### src/rtl/johnson_pkg.sv
// Shared definitions for the Johnson-ring sequence controller: controller
// state encoding and the default ring/counter widths.
package johnson_pkg;

  // Default Johnson ring width (2*N states per revolution).
  localparam int unsigned DEF_N  = 4;

  // Default width of the revolution and remaining-count counters.
  localparam int unsigned DEF_CW = 8;

  // Controller states: idle, stepping the ring, one-cycle completion.
  typedef enum logic [1:0] {
    ST_IDLE = 2'd0,
    ST_RUN  = 2'd1,
    ST_DONE = 2'd2
  } state_t;

endpackage

### src/rtl/johnson_ring.sv
// N-bit Johnson (twisted-ring) counter. It advances one step per enabled
// clock, either forward (shifting toward the MSB) or in reverse (shifting
// toward the LSB). Both directions visit the same 2*N states.
module johnson_ring
  import johnson_pkg::*;
#(
  parameter int N = DEF_N
) (
  input  logic         clk,
  input  logic         rst,
  input  logic         en,
  input  logic         dir,
  output logic [N-1:0] phase
);

  // Advance one Johnson step when enabled; hold otherwise.
  always_ff @(posedge clk or negedge rst) begin
    // NOTE: clocked state uses non-blocking assignments so that every
    // register samples the values from before the edge.
    if (!rst) begin
      phase <= '0;
    end else if (en) begin
      if (dir) begin
        phase <= {~phase[0], phase[N-1:1]};
      end else begin
        phase <= {phase[N-2:0], ~phase[N-1]};
      end
    end
  end

endmodule

### src/rtl/johnson_seq_ctrl.sv
// Johnson-ring sequence controller. An accepted start runs the ring for a
// programmed number of revolutions in a latched direction. The run can be
// paused, or cut short at the next revolution boundary by stop. DONE gives
// a one-cycle completion pulse. Every output comes straight from a flop.
module johnson_seq_ctrl
  import johnson_pkg::*;
#(
  parameter int N  = DEF_N,
  parameter int CW = DEF_CW
) (
  input  logic          clk,
  input  logic          rst,
  input  logic          start,
  input  logic          dir,
  input  logic [CW-1:0] num_cycles,
  input  logic          pause,
  input  logic          stop,
  output logic [N-1:0]  phase,
  output logic [CW-1:0] rev_cnt,
  output logic          busy,
  output logic          done
);

  // Last ring state before a wrap to all-zero, in each direction.
  localparam logic [N-1:0] FWD_LAST = {1'b1, {(N-1){1'b0}}};
  localparam logic [N-1:0] REV_LAST = {{(N-1){1'b0}}, 1'b1};

  state_t        state, state_n;
  logic          dir_q;
  logic          stop_pending;
  logic          stepped;
  logic [CW-1:0] remaining;

  logic          accept;
  logic          run_live;
  logic          at_origin;
  logic          early_stop;
  logic          step;
  logic          boundary;
  logic          finish;

  johnson_ring #(
    .N (N)
  ) u_ring (
    .clk   (clk),
    .rst   (rst),
    .en    (step),
    .dir   (dir_q),
    .phase (phase)
  );

  // Next-state and step decisions for the controller.
  always_comb begin
    // NOTE: every variable gets a default before any branch; otherwise a
    // path that skips an assignment would infer a latch.
    state_n    = state;
    accept     = 1'b0;
    run_live   = 1'b0;
    at_origin  = 1'b0;
    early_stop = 1'b0;
    step       = 1'b0;
    boundary   = 1'b0;
    finish     = 1'b0;

    accept    = (state == ST_IDLE) && start && (num_cycles != '0);
    run_live  = (state == ST_RUN) && !pause;
    // Still at the start of the run: no step taken and the ring at zero.
    at_origin = !stepped && (phase == '0);
    // A stop before the first step ends the run without touching the ring.
    early_stop = run_live && at_origin && (stop || stop_pending);
    step       = run_live && !early_stop;
    boundary   = step && (phase == (dir_q ? REV_LAST : FWD_LAST));
    finish     = early_stop ||
                 (boundary && ((remaining == CW'(1)) || stop_pending || stop));

    case (state)
      ST_IDLE: if (accept) state_n = ST_RUN;
      ST_RUN:  if (finish) state_n = ST_DONE;
      ST_DONE: state_n = ST_IDLE;
      default: state_n = ST_IDLE;
    endcase
  end

  // State register plus the registered busy/done flags.
  always_ff @(posedge clk or negedge rst) begin
    if (!rst) begin
      state <= ST_IDLE;
      busy  <= 1'b0;
      done  <= 1'b0;
    end else begin
      state <= state_n;
      busy  <= (state_n != ST_IDLE);
      done  <= (state_n == ST_DONE);
    end
  end

  // Run context: direction latch, counters, stop request, first-step flag.
  always_ff @(posedge clk or negedge rst) begin
    if (!rst) begin
      dir_q        <= 1'b0;
      remaining    <= '0;
      rev_cnt      <= '0;
      stop_pending <= 1'b0;
      stepped      <= 1'b0;
    end else if (accept) begin
      dir_q        <= dir;
      remaining    <= num_cycles;
      rev_cnt      <= '0;
      stop_pending <= 1'b0;
      stepped      <= 1'b0;
    end else begin
      // A stop is latched even while paused; it takes effect at a boundary.
      if ((state == ST_RUN) && stop) begin
        stop_pending <= 1'b1;
      end
      if (step) begin
        stepped <= 1'b1;
      end
      if (boundary) begin
        rev_cnt   <= rev_cnt + CW'(1);
        remaining <= remaining - CW'(1);
      end
    end
  end

endmodule

### config.mk
export PLATFORM = ihp-sg13g2
export DESIGN_NAME = johnson_seq_ctrl
export DESIGN_NICKNAME = d
export VERILOG_FILES = /design/src/rtl/johnson_pkg.sv /design/src/rtl/johnson_ring.sv /design/src/rtl/johnson_seq_ctrl.sv
export SDC_FILE = /design/constraint.sdc
export NUM_CORES = 1
export LEC_CHECK = 0
export BUFFER_PORTS_ARGS = -buffer_cell sg13g2_buf_2
export CAP_MARGIN = 40
export CORE_MARGIN = 24
export CORE_UTILIZATION = 39
export DETAILED_ROUTE_END_ITERATION = 8
export PLACE_DENSITY_LB_ADDON = 0.2
export SLEW_MARGIN = 15
export SYNTH_ARGS = -nofsm -noshare
export SYNTH_HDL_FRONTEND = slang
export SYNTH_SLANG_ARGS = --single-unit
### constraint.sdc
create_clock -name clk -period 2 [get_ports clk]
set_input_delay 0.6 -clock clk [delete_from_list [all_inputs] [get_ports clk]]
set_output_delay 0.6 -clock clk [all_outputs]
set_load 0.05 [all_outputs]
# Yosys cells after proc, flatten, opt, wreduce, memory -nomap -nowiden
# Index checks and enable logic that the tools add are counted.
# word_totals
reg_bits	27
latch_bits	0
ramBits	0
mem_bits_ro	0
inputBits	14
out_inout_bits	14
elab_cells	54
memories	0
# op_classes
add_sub_neg	2
n_mul	0
div_mod_pow	0
order_cmp	0
eq_ne	4
shift	0
n_mux	13
n_bitwise	2
n_reduce_logical	24
# op_table
op	count
8-bit 2-to-1 mux	4
1-bit logical AND	10
8-bit by 1-bit adder with 8-bit output (second input constant)	1
8-bit by 1-bit equality test with 1-bit output (second input constant)	1
4-bit 2-to-1 mux	2
2-bit nonzero test	4
8-bit nonzero test	1
8-bit by 1-bit subtractor with 8-bit output (second input constant)	1
4-bit equality test	1
4-bit zero test	1
1-bit logical OR	4
1-bit 2-to-1 mux	4
2-bit 2-to-1 mux	2
2-bit case mux with 2 select lines	1
1-bit zero test	3
2-bit by 1-bit equality test with 1-bit output (second input constant)	1
2-bit equality test (second input constant)	1
2-bit zero test	1
1-bit inverter	2

# Depth between registers and ports, before layout
# depth
word_depth	12
mapped_depth	7
ltp_nobuf	5

# By module
# A second synthesis with hierarchy kept.
# hier_totals
hier_cells	149
hier_area_um2	2507.3
# modules_own_cells
module	n_inst	cells_each	area_per_inst_um2	seq_area_each_um2
johnson_seq_ctrl	1	130	2169.8	1077.8
johnson_ring	1	19	337.5	196.0

# Worst setup path after synthesis
# OpenSTA, ideal clock, no wires.
# synth_path
kind	input to register
startpoint	input port stop
endpoint	register rev_cnt[4]
setup_ns	0.126
arrival_ns	1.336
required_ns	1.874
setup_slack_ns	0.538
path_stages	6
path_buffers	1
cell_sequence	nor2_2 > nor4_2 > or4_2 > buf_8 > or3_2 > a21oi_1
# synth_between
elab_chain_cells	6
# synth_lines
element	line_no	text
from (decl)	johnson_seq_ctrl.sv:17	input logic stop,
1-bit logical OR	johnson_seq_ctrl.sv:70	early_stop = run_live && at_origin && (stop || stop_pending);
1-bit logical AND	johnson_seq_ctrl.sv:70	
1-bit zero test	johnson_seq_ctrl.sv:71	step = run_live && !early_stop;
1-bit logical AND	johnson_seq_ctrl.sv:71	
1-bit logical AND	johnson_seq_ctrl.sv:72	boundary = step && (phase == (dir_q ? REV_LAST : FWD_LAST));
2-bit nonzero test (no line)	--	
to (signal assigned)	johnson_seq_ctrl.sv:120	rev_cnt <= rev_cnt + CW'(1);
to (decl)	johnson_seq_ctrl.sv:19	output logic [CW-1:0] rev_cnt,
# Every way passes these cells.
# A chain may end at the register's enable or synchronous reset.

# Final worst setup path
# layout_path
startpoint	input port num_cycles[2]
endpoint	register rev_cnt[7]
# layout_between
elab_chain_cells	3
elab_cells_between_ends	4
cone_classes	1 x mux; 3 x reduce/logical
# layout_lines
element	line_no	text
from (decl)	johnson_seq_ctrl.sv:15	input logic [CW-1:0] num_cycles,
8-bit nonzero test (*)	johnson_seq_ctrl.sv:65	accept = (state == ST_IDLE) && start && (num_cycles != '0);
1-bit logical AND (*)	johnson_seq_ctrl.sv:65	
8-bit 2-to-1 mux or 2-bit nonzero test (tied branches)	--	
# Every way passes the cells marked *; elsewhere a longest branch is shown, timed or not.

==> run_results.csv <==
group,metric,value,unit
sta,setup_viol,0,
sta,fmax,639,MHz
clock_tree,cts_root_buf,"buf_4",
min_path,hp-start,"stop_pending$_DFFE_PN0P_",
yosys,synth_area,2680,sq um
clock_tree,cts_resized,0,
clock_tree,clock_latency,200,ps
drt,dr.pass1.iters,4,
power,irDropWorstVdd,0.00324,V
sta,fin_crit_sh,78.2,%
place,place_area,2920,sq um
sta,rsz0062_at_grt,"no",
finish,final_nets,213,
clock_tree,cts_setup_buffers,0,
clock_tree,cts.sinks,26,
finish,drive_above_1_share,23.1,%
floorplan,initial_utilization,40.9,%
sta,finalHoldViolCount,0,
finish,final_cell_area,3010,sq um
yosys,ys_seq_elements,26,
grt,track_usage,4.19,%
sta,drv_fanout,0,
drt,wl_per_cell,25.9,um
floorplan,taps,0,
worst_setup_path,critPathKind,"primary input to register",
floorplan,placementRows,21,
sta,slew_headroom,85.4,%
yosys,ys_warn_count,1,
worst_setup_path,cp.required,2070,ps
clock_tree,cts_tree,"built",
grt,grt_pass1_wl,8190,um
worst_setup_path,startpoint_type,"primary input",
sta,layout_min_cycle_time,1560,ps
yosys,synth_cell_types,32,
floorplan,dieArea,17100,sq um
drt,wirelength,5150,um
grt,grt_overflow,0,
clock_tree,clk_pin_slew_worst_paths,50,ps
yosys,synth-seq-area-share,47.6,%
clock_tree,htreeDepth,2,
clock_tree,numCtsBuffers,5,
finish,antenna_cells,0,
place,portBuffers,27,
floorplan,fp.dieH,131,um
drt,antenna_left,0,
finish,layout_commonest_cell,"buf_2",
finish,most-common-layout-cells,"28 x buf_2, 26 x dfrbpq_1, 15 x nand2_1",
min_path,hold_path_class,"register to register",
sta,final_max_slew_viol_count,0,
worst_setup_path,reg2reg_from,"dir_q$_DFFE_PN0P_",
yosys,syn_nets,175,
clock_tree,clock_path_buffers,2,
drt,via_per_inst,6.37,
worst_setup_path,crit_path_frequent_cell,"buf_2",
yosys,avgSynthCellArea,16.6,sq um
floorplan,core-area,6550,sq um
power,p_leak,231,nW
finish,syn2layout_area_growth,12.3,%
clock_tree,ctsHoldBuffers,0,
worst_setup_path,crit_chain,"buf_2, nor4_1, nand2_1, and2_1, buf_2, or4_1, o21ai_1",
worst_setup_path,critPathMaxFanout,8,
grt,antenna_found_initial,0,
run,maxCapViolCount,0,
worst_setup_path,critPathLaunch,"num_cycles[2]",
floorplan,die_w,131,um
grt,grt_max_degree,9,
place,globalplace.congestion,0.493,
worst_setup_path,critPathSlowestCell,"nand2_1",
sta,fin_skew,5.40,ps
place,dp_hpwl,4130,um
drt,drc,0,
worst_setup_path,arrival,1640,ps
grt,grt_pass1_vias,1303,
drt,drtIter0Drc,74,
drt,vias,1268,
yosys,synthCells,161,
worst_setup_path,max_stage_delay,200,ps
worst_setup_path,critPathCaptureType,"register",
sta,tns,0,ps
sta,worst_pin_slew,367,ps
status,status,"finished, final reports clean",
power,power_density,600,nW/um^2
floorplan,io_pins,28,
[state kept, by name, summed over array words and instances (netlist names)]
signal        flops
done              1
stepped           1
u_ring.phase      4
dir_q             1
stop_pending      1
rev_cnt           8
remaining         8
busy              1
state             1
[layer usage]
layer | global-route usage [%] | wire length [um] | share of wire (%) | vias up
Metal1 | - | - | - | 672
Metal2 | 10.7 | 2810 | 54 | 567
Metal3 | 6.53 | 2190 | 43 | 29
Metal4 | 0 | 152 | 3.0 | 0
Metal5 | 0 | 0 | 0 | -
[cells by family after synthesis]
family	Yosys count	synth area share, %
and+or+nand+nor	80	30.6
DFF	26	47.6
xor gates and xnor gates	3	1.63
muxes	6	4.13
AOI/OAI and AO/OA	31	11.4
buffers and inverters	15	4.61
[cells in the mapped netlist]
library cell	instances	area (sq um)
nor4_2	2	43.5
or4_2	2	32.7
and2_1	1	9.07
a22oi_1	1	10.8
nor2b_1	1	9.07
or4_1	5	72.6
nand3_1	11	99.8
nor4_1	4	43.5
mux2_1	5	90.7
a221oi_1	3	43.5
nor3_2	2	32.7
or3_1	3	38.1
buf_8	1	23.6
buf_1	3	21.8
nor2_1	11	79.8
or2_1	5	45.4
or3_2	3	43.5
nand2_2	1	10.9
dfrbpq_1	26	1270
buf_4	2	29.0
or2_2	1	10.9
a21oi_1	11	99.8
a21o_1	2	25.4
nand4_1	3	32.7
mux2_2	1	20.0
nor2_2	1	10.9
nand2b_1	5	45.4
nand3b_1	4	50.8
o21ai_1	14	127
xnor2_1	3	43.5
inv_1	9	49.0
nand2_1	15	109
[layout make-up]
type                    count  area [sq um]
clock inverters             2          10.9
clock buffers               5          72.6
multi-input cells         120          1280
inverters                   9          49.0
fillers                   415          3550
repair buffers             37           319
flip-flops and latches     26          1270
[worst paths after layout]
path | depth (start not counted) | end | slack (ps)
setup reg to reg | 6 | rev_cnt[4]$_DFFE_PN0P_ | 530
setup / recovery | 7 | rev_cnt[7]$_DFFE_PN0P_ | 440
min in group asynchronous | 1 | rev_cnt[0]$_DFFE_PN0P_ | 650
hold / removal | 2 | stop_pending$_DFFE_PN0P_ | 300
max in group asynchronous | 2 | done$_DFF_PN0_ | 1040
hold reg to reg | 2 | stop_pending$_DFFE_PN0P_ | 300
[metrics by stage]
stage	setup WS (ps)	cells	hold slack, ps	utilization, %	total power, mW
2_1_floorplan	538	161	271	-	1.46
3_3_place_gp	259	192	291	44.6	1.59
3_5_place_dp	226	192	291	44.6	1.61
4_1_cts	438	199	305	45.9	1.82
5_1_grt	336	199	326	45.9	1.91
6_report	435	199	302	45.9	1.80
[report_power, final]
group / switching [mW] / total (mW) / internal, mW
Sequential: 0.109 / 1.03 / 0.918
Combinational: 0.335 / 0.571 / 0.236
Clock: 0.111 / 0.206 / 0.0955
Total: 0.554 / 1.80 / 1.25
[worst max-delay path, delay by kind of cell]
family                 cells  cell delay [ps]
AO/OA/AOI/OAI              1               40
buffers and inverters      2              200
AND/OR/NAND/NOR            4              790
Note: power is estimated with default switching activity, not from simulation.
